[config.mk]
export PLATFORM = ihp-sg13g2
export DESIGN_NAME = saturn_bus_arbiter
export DESIGN_NICKNAME = d
export VERILOG_FILES = /design/src/rtl/saturn_bus_arbiter.sv
export SDC_FILE = /design/constraint.sdc
export NUM_CORES = 1
export LEC_CHECK = 0
export BUFFER_PORTS_ARGS = -buffer_cell sg13g2_buf_2
export CAP_MARGIN = 20
export CORE_UTILIZATION = 30
export CTS_CLUSTER_DIAMETER = 200
export CTS_CLUSTER_SIZE = 7
export DETAILED_ROUTE_END_ITERATION = 12
export HOLD_SLACK_MARGIN = 0.06
export PLACE_DENSITY_LB_ADDON = 0.25
export RECOVER_POWER = 50
export SYNTH_ARGS = -nofsm -noshare
export SYNTH_HDL_FRONTEND = slang
export SYNTH_SLANG_ARGS = --single-unit
[constraint.sdc]
create_clock -name i_clk -period 1.3 [get_ports i_clk]
set_input_delay 0.26 -clock i_clk [delete_from_list [all_inputs] [get_ports i_clk]]
set_output_delay 0.26 -clock i_clk [all_outputs]
set_load 0.01 [all_outputs]
[src/rtl/saturn_bus_arbiter.sv]
// saturn_bus_arbiter: grants saturn_bus_ctrl to sys > data > fetch and sequences its command levels.
// Optional watchdog under SATURN_BUS_ARB_TIMEOUT_EN forces IDLE and sets o_err after TIMEOUT ticks.
module saturn_bus_arbiter #(
  parameter int ADDR_W  = 20,
  parameter int LEN_W   = 4,
  parameter int TIMEOUT = 64
) (
  input  logic              i_clk,
  input  logic              i_reset,
  input  logic              i_en_bus_ecmd,
  input  logic              i_stalled,
  input  logic              i_stalled_by_bus,
  input  logic              i_sys_req,
  input  logic              i_sys_op,
  input  logic [ADDR_W-1:0] i_sys_addr,
  output logic              o_sys_gnt,
  input  logic              i_data_req,
  input  logic              i_data_we,
  input  logic [ADDR_W-1:0] i_data_addr,
  input  logic [LEN_W-1:0]  i_data_len,
  output logic              o_data_gnt,
  output logic              o_data_done,
  input  logic              i_fetch_req,
  input  logic [ADDR_W-1:0] i_fetch_addr,
  output logic              o_fetch_gnt,
  output logic [ADDR_W-1:0] o_address,
  output logic              o_load_pc,
  output logic              o_cmd_load_dp,
  output logic              o_cmd_dp_write,
  output logic              o_cmd_config,
  output logic              o_cmd_reset,
  output logic              o_busy,
  output logic [1:0]        o_owner,
  output logic              o_err
);
  typedef enum logic [1:0] {IDLE, ADDR, XFER, RESTORE} state_t;
  state_t             state_q;
  logic [2:0]         addr_cnt_q;
  logic [LEN_W-1:0]   xfer_cnt_q, len_q;
  logic               we_q, sys_gnt_q, data_gnt_q, fetch_gnt_q, done_q, err_q;
  logic               load_pc_q, load_dp_q, dp_write_q, config_q, reset_q;
  logic [1:0]         owner_q;
  logic [ADDR_W-1:0]  address_q;
  logic               tick, wd_hit;
  assign tick = i_en_bus_ecmd && !i_stalled;
`ifdef SATURN_BUS_ARB_TIMEOUT_EN
  localparam int WD_W = $clog2(TIMEOUT + 1);
  logic [WD_W-1:0] wd_q;
  assign wd_hit = tick && state_q != IDLE && wd_q == WD_W'(TIMEOUT - 1);
  always_ff @(posedge i_clk or posedge i_reset)
    if (i_reset) wd_q <= '0;
    else if (state_q == IDLE || wd_hit) wd_q <= '0;
    else if (tick) wd_q <= wd_q + 1'b1;
`else
  assign wd_hit = 1'b0;
`endif
  always_ff @(posedge i_clk or posedge i_reset) begin
    if (i_reset) begin
      state_q     <= IDLE;
      addr_cnt_q  <= '0;
      xfer_cnt_q  <= '0;
      len_q       <= '0;
      we_q        <= 1'b0;
      sys_gnt_q   <= 1'b0;
      data_gnt_q  <= 1'b0;
      fetch_gnt_q <= 1'b0;
      done_q      <= 1'b0;
      err_q       <= 1'b0;
      load_pc_q   <= 1'b0;
      load_dp_q   <= 1'b0;
      dp_write_q  <= 1'b0;
      config_q    <= 1'b0;
      reset_q     <= 1'b0;
      owner_q     <= '0;
      address_q   <= '0;
    end else begin
      sys_gnt_q   <= 1'b0;
      data_gnt_q  <= 1'b0;
      fetch_gnt_q <= 1'b0;
      done_q      <= 1'b0;
      if (wd_hit) begin
        err_q      <= 1'b1;
        load_pc_q  <= 1'b0;
        load_dp_q  <= 1'b0;
        dp_write_q <= 1'b0;
        config_q   <= 1'b0;
        reset_q    <= 1'b0;
        owner_q    <= '0;
        state_q    <= IDLE;
      end else if (tick) begin
        case (state_q)
          IDLE: begin
            addr_cnt_q <= '0;
            if (i_sys_req) begin
              sys_gnt_q <= 1'b1;
              owner_q   <= 2'd3;
              address_q <= i_sys_addr;
              config_q  <= i_sys_op;
              reset_q   <= !i_sys_op;
              state_q   <= i_sys_op ? ADDR : RESTORE;
            end else if (i_data_req) begin
              data_gnt_q <= 1'b1;
              owner_q    <= 2'd2;
              address_q  <= i_data_addr;
              len_q      <= i_data_len;
              we_q       <= i_data_we;
              load_dp_q  <= 1'b1;
              state_q    <= ADDR;
            end else if (i_fetch_req) begin
              fetch_gnt_q <= 1'b1;
              owner_q     <= 2'd1;
              address_q   <= i_fetch_addr;
              load_pc_q   <= 1'b1;
              state_q     <= ADDR;
            end
          end
          ADDR: begin
            addr_cnt_q <= addr_cnt_q + 1'b1;
            if (addr_cnt_q == 3'd4) begin
              if (owner_q == 2'd1) begin
                load_pc_q <= 1'b0;
                owner_q   <= '0;
                state_q   <= IDLE;
              end else if (owner_q == 2'd2) begin
                xfer_cnt_q <= '0;
                dp_write_q <= we_q;
                state_q    <= XFER;
              end else state_q <= RESTORE;
            end
          end
          XFER: begin
            if (xfer_cnt_q == len_q) begin
              done_q     <= 1'b1;
              load_dp_q  <= 1'b0;
              dp_write_q <= 1'b0;
              state_q    <= RESTORE;
            end else xfer_cnt_q <= xfer_cnt_q + 1'b1;
          end
          RESTORE: begin
            if (!i_stalled_by_bus) begin
              load_pc_q  <= 1'b0;
              load_dp_q  <= 1'b0;
              dp_write_q <= 1'b0;
              config_q   <= 1'b0;
              reset_q    <= 1'b0;
              owner_q    <= '0;
              state_q    <= IDLE;
            end
          end
          default: state_q <= IDLE;
        endcase
      end
    end
  end
  assign o_sys_gnt      = sys_gnt_q;
  assign o_data_gnt     = data_gnt_q;
  assign o_fetch_gnt    = fetch_gnt_q;
  assign o_data_done    = done_q;
  assign o_address      = address_q;
  assign o_load_pc      = load_pc_q;
  assign o_cmd_load_dp  = load_dp_q;
  assign o_cmd_dp_write = dp_write_q;
  assign o_cmd_config   = config_q;
  assign o_cmd_reset    = reset_q;
  assign o_busy         = state_q != IDLE;
  assign o_owner        = owner_q;
  assign o_err          = err_q;
endmodule

[Yosys cells after proc, flatten, opt, wreduce, memory -nomap -nowiden]
Index checks and enable logic that the tools add are counted.
Storage, ports and cells
  bits in registers: 45
  bits of input ports: 74
  output and inout port bits: 33
  word-level logic and storage cells: 119
Cells by class
  add/sub/neg operators: 2
  eq/ne operators: 20
  mux-type cells: 58
  bitwise operators: 1
  reductions and logical operators: 22
Operators by type and width (number)
  $mux W20: 3
  $mux W1: 30
  $mux W2: 12
  $ne A2 B2 Y1 const B: 12
  $reduce_and A6 Y1: 3
  $mux W4: 4
  $reduce_bool A3 Y1: 4
  $pmux W1 S3: 3
  $pmux W2 S4: 1
  $pmux W4 S2: 1
  $reduce_and A4 Y1: 2
  $reduce_and A8 Y1: 1
  $reduce_bool A2 Y1: 4
  $reduce_and A7 Y1: 1
  $eq A2 B2 Y1 const B: 3
  $pmux W2 S3: 1
  $pmux W3 S2: 1
  $reduce_and A5 Y1: 1
  $add A4 B1 Y4 const B: 1
  $eq A2 B1 Y1 const B: 2
  $eq A4 B4 Y1: 1
  $ne A4 B4 Y1 const B: 1
  $pmux W1 S2: 2
  $add A3 B1 Y3 const B: 1
  other kinds (7): 8

[Depth between registers and ports, before layout]
Gate-level depths: netlist of run 1.
  depth in word-level cells: 5
  gate-level depth with buffers: 8
  gate-level depth less buffers: 6

[Worst setup path before layout of run 1]
No wires, ideal clock.
  path kind: reg-to-reg
  start point: register xfer_cnt_q[0]
  end point: register dp_write_q (netlist: o_cmd_dp_write)
  library setup time: 0.121 ns
  arrival time: 0.880 ns
  required time: 1.179 ns
  setup slack: 0.298 ns
  stages on the path, launching flop included: 6
  path buffers: 0
  period minus slack after synthesis: 1.002 ns
  path through: dfrbpq_1 > xnor2_1 > nand4_1 > and2_1 > nor4_2 > o21ai_1
Between the ends
  word-level cells in the longest chain between the ends: 3
RTL lines
  from (decl): RTL line 39  | logic [LEN_W-1:0] xfer_cnt_q, len_q;
  from (signal assigned): RTL line 137  | end else xfer_cnt_q <= xfer_cnt_q + 1'b1;
  $eq A4 B4 Y1: RTL line 132  | if (xfer_cnt_q == len_q) begin
  $ne A2 B2 Y1 (no source line)
  $reduce_and A7 Y1 (no source line)
  to (signal assigned): RTL line 126  | dp_write_q <= we_q;
  to (decl): RTL line 41  | logic load_pc_q, load_dp_q, dp_write_q, config_q, reset_q;
Every way passes these cells.
A chain may end at the register's enable or synchronous reset.

[Worst setup path after layout of run 1]
  start point: register state_q[1]
  end point: register xfer_cnt_q[1]
Between the ends
  word-level cells in the longest chain between the ends: 3
  elaborated cells between the ends (all ways): 9
  classes of those cells: 6 x eq/ne; 1 x mux; 2 x reduce/logical
RTL lines
  from (decl): RTL line 37  | state_t state_q;
  from (signal assigned): RTL line 100  | state_q <= i_sys_op ? ADDR : RESTORE;
  $eq A2 B2 Y1 / $eq A2 B1 Y1 (equally long branches): RTL line 91  | case (state_q)
  $ne A2 B2 Y1 (no source line) / $reduce_bool A2 Y1 (equally long branches)
  $reduce_and A6 Y1 (no source line)
Several ways; a longest one is shown, not always the timed one.

==> impl_results.md, run 1 <==
- Gate power share: 28.6%
- Slew Limit Fails: 0
- Critical path data required time: 1.42 ns
- Clock skew: between 0.006 and 0.007 ns
- Wire per inst: between 20 and 25 µm
- Worst Reg2Reg Path Length in Cells: 6
- CTS H-tree depth: 3
- Die height: between 150 and 200 µm
- R2R Path Start: state_q[1]
- Most frequent cells after synthesis: 66 x nand2_1, 52 x a21oi_1, 45 x dfrbpq_1, 33 x o21ai_1, 13 x nor2_1
- CP bufs+invs: 1
- Routability congestion estimate: between 0.5 and 0.6
- Power per Cell Area: slightly below 900 nW/µm²
- Cell count after synthesis: 300
- Rel. slew slack: about nine tenths
- Grt total ovfl: 0
- Worst min-delay path startpoint: i_sys_op
- Largest net degree at the start of global routing: 9
- Synth unique cells: 29
- Hold path depth: 2
- Core ar.: 14700 µm²
- Count leader, synth: nand2_1
- Hold-fix buffers, CTS: 0
- Placed Instances: ~420
- # fillers: slightly below 1000
- Clock Latency Late Sink: approximately 0.24 ns
- Gr usage total: under 10%
- CTS tree: done
- Cts bufs inserted: 9
- N_diodes: 0
- P&R area growth vs syn: 27.3%
- Chip width: roughly 160 µm
- Vias in the first global route: ~2600
- Initial drt markers: between 80 and 90
- Critical Path AT: 1.29 ns
- Register area share after synthesis: between 40% and 50%
- Initial antenna violation count: 0
- Metal3 wire len: 4620 µm
- Average cell area after synthesis: 15.0 µm²
- Multi-input gate area: between 2000 and 2500 µm²
- IO Count: 107
- Seq cells post-synth: 45
- Ratio of cells with drive above 1 in the final layout: between 20% and 30%
- Top cell type's share of synthesized area: between 40 and 50%
- Syn. warnings: 1
- Row count: 32
- Hold Path End: o_cmd_reset
- Pin slew with the least headroom to its limit: 0.238 ns
- Crit-path cells: buf_1 -> nor2b_1 -> and2_1 -> a21oi_1 -> o21ai_1 -> nand2_1
- Setup violators final: 0
- FF/Latch Area: between 2000 and 2500 µm²
- Max cap viols: 0
- Drt pass-1 iters: 4
- DRC viols: 0
- Sequential share of power: approximately three fifths
- RSZ-0062 raised after global routing: false
- CP top delay family: simple AND/OR/NAND/NOR gates
- Switch share: between 20% and 30%
- Slowest stage delay, CP: ~0.26 ns
- Non-filler cells in the finished layout: roughly 440
- Nets: 510
- Metal4 WL: between 100 and 150 µm
- FF-to-FF End: xfer_cnt_q[1]
- Synth area leader: dfrbpq_1
- Top FF cell, synth: dfrbpq_1
- CTS root buf: buf_4
- DP Wirelength: 8920 µm
- R2R setup slack: 0.14 ns
- Critical-path maximum fanout: 8
- Final hold violations: 0
- Clock sink count: 45
- Clk slew on worst S/H paths: about 0.05 ns
- Status: completed
- Largest cells by area after synthesis: dfrbpq_1 49%, nand2_1 11%, a21oi_1 10%, o21ai_1 6.7%, mux2_1 2.8%
- CP Capture Type: flip-flop
- Crit path launch type: flip-flop
- Hold Slack: roughly 0.18 ns
- Total wire length: roughly 11000 µm
- Max-fanout violation count: 0
- Setup_tns: 0 ns
- Switching power total: 1370 µW
- Vias per Instance: roughly 5.5
- Initial Utilization: between 30% and 40%
- WL Metal2: 6080 µm
- Internal Power: between 3000 and 4000 µW
- Fmax: approximately 860 MHz
- Final min period: 1.16 ns
- Global-route wire length before repair: approximately 17000 µm
- Synthesized area: around 4500 µm²
- N_taps: 0
- Kind of critical path: flip-flop to flip-flop
- Routed vias: 2406
- Lkg Pwr: slightly below 0.6 µW
- Clk network pwr share: a little under an eighth
- Hold Crit Class: primary input to flip-flop
- Worst VDD drop: 8880 µV
- Final ANT Viol Nets: 0
- Die area: 24800 µm²
- Clk buf depth: 2
- Ratio of final minimum period to clock period: about nine tenths
- Syn_nets: roughly 370
- IO buf count: between 100 and 150
- Crit path max-delay cell type: dfrbpq_1
how the worst max path moves through the flow:
stage	from	endpoint	slack, ns	cells after the start
final	state_q[1]	xfer_cnt_q[1]	0.14	6
after global routing	state_q[1]	xfer_cnt_q[1]	0.06	6
after CTS	xfer_cnt_q[0]	xfer_cnt_q[0]	0.10	5
after detailed placement	i_stalled	xfer_cnt_q[2]	0.10	6
after global placement	i_stalled	o_owner[1]	0.10	5
after floorplan	i_reset	addr_cnt_q[0]	0.05	1
logic make-up (layout without fill, tap and decap cells):
kind of cell,Yosys count,after routing,synth area share (%)
AO/OA/AOI/OAI,91,91,18.9
XOR/XNOR,5,5,1.61
buffers and inverters,28,165,4.48
flip-flops,45,45,49.1
multiplexers,7,7,2.83
other,1,1,0.161
AND/OR/NAND/NOR,123,123,23.0
area by class of cell:
type / instances / area share, %
sequential: 45 / 38.5
multi-input combinational: 226 / 36.4
timing repair buffer: 143 / 21.5
clock buffer: 9 / 2.28
inverter: 10 / 0.951
clock inverter: 3 / 0.285
tie: 1 / 0.127
power by group through the flow:
stage / combinational, µW / sequential (µW) / clock, µW
after floorplan: 795 / 3020 / 0
after global placement: 1450 / 3020 / 0
after detailed placement: 1480 / 3020 / 0
after CTS: 1480 / 3010 / 607
after global routing: 1610 / 3060 / 658
final: 1430 / 3000 / 583
per-stage QoR:
step           utilization [%]  total power (µW)  worst slack (ns)  instance area [µm²]
2_1_floorplan                -              3820            0.0466                 4490
3_3_place_gp              38.0              4480             0.104                 5600
3_5_place_dp              38.0              4500             0.101                 5600
4_1_cts                   39.0              5090             0.104                 5750
5_1_grt                   38.8              5330            0.0553                 5720
6_report                  38.8              5010             0.136                 5720
cell usage in the layout (no fill, tap or decap), drive strengths merged, types with 7 or more instances in the layout:
| cell type | count |
|---|---|
| nor2 | 14 |
| dfrbpq | 45 |
| inv | 13 |
| buf | 152 |
| a21oi | 52 |
| and2 | 7 |
| mux2 | 7 |
| nand2 | 68 |
| o21ai | 33 |
flip-flops by register name, summed over array words and instances, names as in the netlist:
signal,flops
addr_cnt_q,3
len_q,4
o_address,20
o_cmd_config,1
o_cmd_dp_write,1
o_cmd_load_dp,1
o_cmd_reset,1
o_data_done,1
o_data_gnt,1
o_fetch_gnt,1
o_load_pc,1
o_owner,2
o_sys_gnt,1
state_q,2
we_q,1
xfer_cnt_q,4
per-layer routing:
layer,vias up,track usage (%),part of all wire (%)
Metal2,1045,15.1,56
Metal3,33,9.70,43
Metal4,0,0,1.4
Metal1,1328,-,-
Metal5,-,0,0
repair_timing:
action,4_1_cts,5_1_grt
endpoints found under the setup margin,0,2
gates resized for setup,0,0
setup buffers,0,1
endpoints found under the hold margin,0,0
No activity file was read; power rests on OpenSTA's default activity.
==> run 2, diff against run 1 <==
==> constraint.sdc (replaced) <==
create_clock -name i_clk -period 1.2 [get_ports i_clk]
set_input_delay 0.24 -clock i_clk [delete_from_list [all_inputs] [get_ports i_clk]]
set_output_delay 0.24 -clock i_clk [all_outputs]
set_load 0.01 [all_outputs]
==> impl_results.md, run 2 (same netlist as run 1, synthesis figures left out) <==
- Final Total Pwr: 5430 µW (was 5010 µW)
- R2R setup slack: 0.13 ns (was 0.14 ns)
- Finished Cell Area: 5800 µm² (was 5720 µm²)
- Final hold violations: 0 (unchanged)
- Die height: 157 µm (unchanged)
- Vias in the first global route: 2581 (was 2577)
- Nets: 516 (was 510)
- Initial antenna violation count: 0 (unchanged)
- Ratio of final minimum period to clock period: 89.6% (about the same)
- P&R area growth vs syn: 29.1% (was 27.3%)
- Ratio of cells with drive above 1 in the final layout: 26.6% (was 25.2%)
- Clk buf depth: 2 (unchanged)
- CTS tree: done (unchanged)
- Initial drt markers: 138 (was 82)
- WL Metal2: 5830 µm (was 6080 µm)
- Fmax: 930 MHz (was 859 MHz)
- Critical-path maximum fanout: 4 (was 8)
- Most common cell after layout, fill and taps aside: buf_2 (unchanged)
- Crit path launch type: flip-flop (unchanged)
- R2R Path Start: xfer_cnt_q[3] (was state_q[1])
- Row count: 32 (unchanged)
- Total wire length: 10700 µm (was 10800 µm)
- Setup_tns: 0 ns (unchanged)
- Max cap viols: 0 (unchanged)
- IO buf count: 105 (unchanged)
- DRC viols: 0 (unchanged)
- Largest net degree at the start of global routing: 9 (unchanged)
- Clock sink count: 45 (unchanged)
- Vias per Instance: 5.50 (was 5.51)
- Max-fanout violation count: 0 (unchanged)
- Rel. slew slack: 90.5% (about the same)
- Die area: 24800 µm² (unchanged)
- CTS H-tree depth: 3 (unchanged)
- N_taps: 0 (unchanged)
- Worst min-delay path startpoint: i_sys_op (unchanged)
- Setup violators final: 0 (unchanged)
- FF-to-FF End: xfer_cnt_q[1] (unchanged)
- Critical path data required time: 1.31 ns (was 1.42 ns)
- Critical Path AT: 1.19 ns (was 1.29 ns)
- Gr usage total: 5.90% (was 6.05%)
- DP Wirelength: 8800 µm (was 8920 µm)
- Clock skew: 0.00648 ns (was 0.00669 ns)
- Wire per inst: 24.3 µm (was 24.8 µm)
- Chip width: 157 µm (unchanged)
- Lkg Pwr: 0.581 µW (was 0.585 µW)
- Worst VDD drop: 19200 µV (was 8880 µV)
- Metal3 wire len: 4670 µm (was 4620 µm)
- CP Capture Type: flip-flop (unchanged)
- Routability congestion estimate: 0.553 (was 0.550)
- Initial Utilization: 30.5% (unchanged)
- Max FFs per register: 20 (unchanged)
- Pin slew with the least headroom to its limit: 0.239 ns (was 0.238 ns)
- IO Count: 107 (unchanged)
- N_diodes: 0 (unchanged)
- Worst Reg2Reg Path Length in Cells: 6 (unchanged)
- RSZ-0062 raised after global routing: false (unchanged)
- Slew Limit Fails: 0 (unchanged)
- Clock Latency Late Sink: 0.23 ns (was 0.24 ns)
- Placed instance area: 5700 µm² (was 5600 µm²)
- Crit path launch: xfer_cnt_q[3] (was state_q[1])
- Cts bufs inserted: 9 (unchanged)
- Core ar.: 14700 µm² (unchanged)
- Grt total ovfl: 0 (unchanged)
- Kind of critical path: flip-flop to flip-flop (unchanged)
- Hold Crit Class: primary input to flip-flop (unchanged)
- # fillers: 978 (was 974)
- Status: completed (unchanged)
- Routed vias: 2438 (was 2406)
- Metal4 WL: 247 µm (was 149 µm)
- Drt pass-1 iters: 4 (unchanged)
- Worst Setup EP: xfer_cnt_q[1] (unchanged)
- Global-route wire length before repair: 16300 µm (was 16600 µm)
- Hold-fix buffers, CTS: 0 (unchanged)
- Power per Cell Area: 935 nW/µm² (was 875 nW/µm²)
- CTS root buf: buf_4 (unchanged)
- Final min period: 1.07 ns (was 1.16 ns)
- Clk slew on worst S/H paths: 0.05 ns (about the same)
- Most frequent cells in the layout: 98 x buf_2, 66 x nand2_1, 52 x a21oi_1 (was 93 x buf_2, 66 x nand2_1, 52 x a21oi_1)
- Final ANT Viol Nets: 0 (unchanged)
[run 2: changes by cell type in the layout (fill, tap and decap cells not counted), sizes merged]
cell	before	now
buf	152	158
[run 2: critical path, stage by stage (launching register included)]
cell      delay [ns]
dfrbpq_1        0.23
xnor2_1         0.15
nand4_1         0.22
buf_1           0.16
a21oi_1         0.09
o21ai_1         0.07
nand2_1         0.05
[run 2: repair_timing]
| item | 4_1_cts | 5_1_grt |
|---|---|---|
| gates resized for setup | 1 | 6 |
| hold endpoints to repair | 0 | 0 |
| setup endpoints to repair | 5 | 14 |
| setup buffers | 1 | 0 |
| pin swaps | 1 | 0 |
[run 2: worst min-delay path by stage]
| stage | slack, ns | end | cells past startpoint |
|---|---|---|---|
| 6_report | 0.17 | o_cmd_reset | 2 |
| 5_1_grt | 0.15 | o_cmd_reset | 2 |
| 4_1_cts | 0.15 | o_cmd_reset | 2 |
| 3_5_place_dp | 0.28 | o_address[14] | 2 |
| 3_3_place_gp | 0.27 | o_address[10] | 2 |
| 2_1_floorplan | 0.27 | o_cmd_dp_write | 2 |
[run 2: final cells by class]
class	instances	area, µm²	share of cell area (%)
sequential	45	2210	38.1
multi-input combinational	226	2080	35.9
timing repair buffer	149	1300	22.4
clock buffer	9	131	2.25
inverter	10	54.4	0.938
clock inverter	3	16.3	0.282
tie	1	7.26	0.125
[run 2: power by group]
group	switching (µW)	total, µW	internal, µW
combinational	825	1570	744
clock	339	622	283
sequential	301	3230	2930
total	1460	5430	3960
[run 2: stage by stage]
step                      utilization [%]  instances  hold WS (ns)  setup slack [ns]
after CTS                            39.7        443         0.150            0.0328
after global routing                 39.3        443         0.148            0.0280
after detailed placement             38.6        430         0.276            -0.173
after global placement               38.5        428         0.271            0.0469
final                                39.3        443         0.167             0.125
after floorplan                         -        300         0.267             0.198
[run 2: metal layers]
| metal | GRT usage, % | vias to the layer above | share of wire, % |
|---|---|---|---|
| Metal5 | 0 | - | 0 |
| Metal4 | 0.203 | 0 | 2.3 |
| Metal3 | 9.41 | 35 | 43 |
| Metal2 | 14.6 | 1063 | 54 |
| Metal1 | - | 1340 | - |
==> run 3, diff against run 2 <==
--- a/config.mk
+++ b/config.mk
@@ -7,6 +7,8 @@
 export LEC_CHECK = 0
 export BUFFER_PORTS_ARGS = -buffer_cell sg13g2_buf_2
 export CAP_MARGIN = 20
+export CELL_PAD_IN_SITES_DETAIL_PLACEMENT = 0
+export CELL_PAD_IN_SITES_GLOBAL_PLACEMENT = 2
 export CORE_UTILIZATION = 30
 export CTS_CLUSTER_DIAMETER = 200
 export CTS_CLUSTER_SIZE = 7
==> impl_results.md, run 3 (same netlist as run 1, synthesis figures left out) <==
- Hold-fix buffers, CTS: 0 (unchanged)
- N_diodes: 0 (unchanged)
- Final min period: 1.10 ns (was 1.07 ns)
- Max FFs per register: 20 (unchanged)
- Switch share: 27.5% (was 27.0%)
- Kind of critical path: flip-flop to flip-flop (unchanged)
- Gr usage total: 6.39% (was 5.90%)
- Setup_tns: 0 ns (unchanged)
- Clock sink count: 45 (unchanged)
- Drt pass-1 iters: 4 (unchanged)
- IO Count: 107 (unchanged)
- Hold Slack: 0.153 ns (was 0.167 ns)
- Most common cell after layout, fill and taps aside: buf_2 (unchanged)
- Routability congestion estimate: 0.526 (was 0.553)
- Global-route wire length before repair: 17500 µm (was 16300 µm)
- Final hold violations: 0 (unchanged)
- R2R Path Start: xfer_cnt_q[3] (unchanged)
- Internal Power: 3970 µW (was 3960 µW)
- Chip width: 157 µm (unchanged)
- N_taps: 0 (unchanged)
- Clock Latency Late Sink: 0.23 ns (about the same)
- Lkg Pwr: 0.574 µW (was 0.581 µW)
- Clk slew on worst S/H paths: 0.05 ns (about the same)
- Critical Path AT: 1.21 ns (was 1.19 ns)
- # fillers: 997 (was 978)
- IO buf count: 105 (unchanged)
- Worst min-delay path startpoint: i_sys_op (unchanged)
- Crit path max-delay cell type: dfrbpq_1 (unchanged)
- Max-fanout violation count: 0 (unchanged)
- Vias in the first global route: 2694 (was 2581)
- Max cap viols: 0 (unchanged)
- CTS H-tree depth: 3 (unchanged)
- Sequential share of power: 58.7% (was 59.6%)
- RSZ-0062 raised after global routing: false (unchanged)
- FF/Latch Area: 2200 µm² (was 2210 µm²)
- Worst VDD drop: 8370 µV (was 19200 µV)
- Die area: 24800 µm² (unchanged)
- Clk buf depth: 2 (unchanged)
- Power per Cell Area: 939 nW/µm² (was 935 nW/µm²)
- Critical path data required time: 1.32 ns (was 1.31 ns)
- CP Capture Type: flip-flop (unchanged)
- DRC viols: 0 (unchanged)
- Grt total ovfl: 0 (unchanged)
- Initial antenna violation count: 0 (unchanged)
- Total wire length: 11400 µm (was 10700 µm)
- Metal2 GRT Util: 15.6% (was 14.6%)
- Wire per inst: 25.6 µm (was 24.3 µm)
- Global route hottest layer: Metal2 (unchanged)
- Die height: 157 µm (unchanged)
- Initial Utilization: 30.5% (unchanged)
- CP bufs+invs: 1 (unchanged)
- Largest net degree at the start of global routing: 9 (unchanged)
- Metal4 Use GR: 0% (was 0.203%)
- Crit path launch type: flip-flop (unchanged)
- Multi-input gate area: 2090 µm² (was 2080 µm²)
- CP top delay family: simple AND/OR/NAND/NOR gates (unchanged)
- DP Wirelength: 9200 µm (was 8800 µm)
- Final Total Pwr: 5490 µW (was 5430 µW)
- Ratio of final minimum period to clock period: 91.3% (was 89.6%)
- Clock skew: 0.00457 ns (was 0.00648 ns)
- Slowest stage delay, CP: 0.23 ns (about the same)
- Crit path launch: xfer_cnt_q[3] (unchanged)
- Pin slew with the least headroom to its limit: 0.233 ns (was 0.239 ns)
- CTS tree: done (unchanged)
- Cts bufs inserted: 9 (unchanged)
- Slew Limit Fails: 0 (unchanged)
- Initial drt markers: 110 (was 138)
- Crit-path cells: xnor2_1 -> nand4_1 -> buf_4 -> and2_1 -> nor4_1 -> a21o_1 (was xnor2_1 -> nand4_1 -> buf_1 -> a21oi_1 -> o21ai_1 -> nand2_1)
- P&R area growth vs syn: 30.0% (was 29.1%)
- Gate power share: 29.8% (was 28.9%)
- Final ANT Viol Nets: 0 (unchanged)
- Setup violators final: 0 (unchanged)
- Ratio of cells with drive above 1 in the final layout: 26.1% (was 26.6%)
- Most frequent cells in the layout: 90 x buf_2, 66 x nand2_1, 52 x a21oi_1 (was 98 x buf_2, 66 x nand2_1, 52 x a21oi_1)
- CTS root buf: buf_4 (unchanged)
- Fmax: 913 MHz (was 930 MHz)
- Grt Metal3 use: 10.5% (was 9.41%)
- Status: completed (unchanged)
- Nets: 518 (was 516)
- Core ar.: 14700 µm² (unchanged)
- Critical-path maximum fanout: 4 (unchanged)
- Clk network pwr share: 11.5% (about the same)
- Row count: 32 (unchanged)
- Rel. slew slack: 90.7% (was 90.5%)
- Routed vias: 2498 (was 2438)
- Switching power total: 1510 µW (was 1460 µW)
- Hold Crit Class: primary input to flip-flop (unchanged)
- Vias per Instance: 5.61 (was 5.50)
==> run 3: cell types whose count changed in the layout (fill, tap and decap cells not counted), sizes merged <==
cell / delta
buf: +2
==> run 3: worst reg2reg max path, stage by stage, from the launching register on <==
cell	delay [ns]
dfrbpq_1	0.23
xnor2_1	0.15
nand4_1	0.15
buf_4	0.11
and2_1	0.08
nor4_1	0.14
a21o_1	0.11
==> run 3: through the flow <==
step | utilization, % | setup slack [ns] | cells | area (µm²)
after global placement | 38.6 | 0.0839 | 430 | 5690
after detailed placement | 38.6 | 0.0489 | 430 | 5690
after floorplan | - | 0.198 | 300 | 4500
final | 39.6 | 0.104 | 445 | 5840
after global routing | 39.6 | 0.0279 | 445 | 5840
after CTS | 39.6 | 0.0590 | 442 | 5830
==> run 3: power by group through the flow <==
stage | combinational [µW] | clock [µW] | sequential (µW)
2_1_floorplan | 861 | 0 | 3270
3_3_place_gp | 1640 | 0 | 3250
3_5_place_dp | 1660 | 0 | 3250
4_1_cts | 1660 | 654 | 3230
5_1_grt | 1830 | 712 | 3290
6_report | 1640 | 628 | 3220
==> run 3: path summary, 6_finish.rpt <==
path	to	slack (ns)	depth (start not counted)
max	state_q[0]	0.10	6
min	o_cmd_reset	0.15	2
max reg2reg	state_q[0]	0.10	6
min reg2reg	o_address[0]	0.28	2
max in group asynchronous	o_address[8]	0.36	4
min in group asynchronous	len_q[1]	0.33	2
==> run 3: area by class of cell <==
| cell class | count | share of cell area, % |
|---|---|---|
| tie cells | 1 | 0.124 |
| flip-flops and latches | 45 | 37.7 |
| clock buffers | 9 | 2.24 |
| inverters | 10 | 0.932 |
| multi-input cells | 226 | 35.7 |
| repair buffers | 151 | 23.0 |
| clock inverters | 3 | 0.280 |
==> run 3: metal layers <==
layer,routed length [µm],up-vias
Metal5,0,-
Metal4,202,0
Metal3,5270,26
Metal2,5910,1129
Metal1,-,1343
==> run 3: repair_timing <==
action	in CTS	in global routing
resized for setup	0	2
endpoints found under the setup margin	0	23
setup buffers	0	3
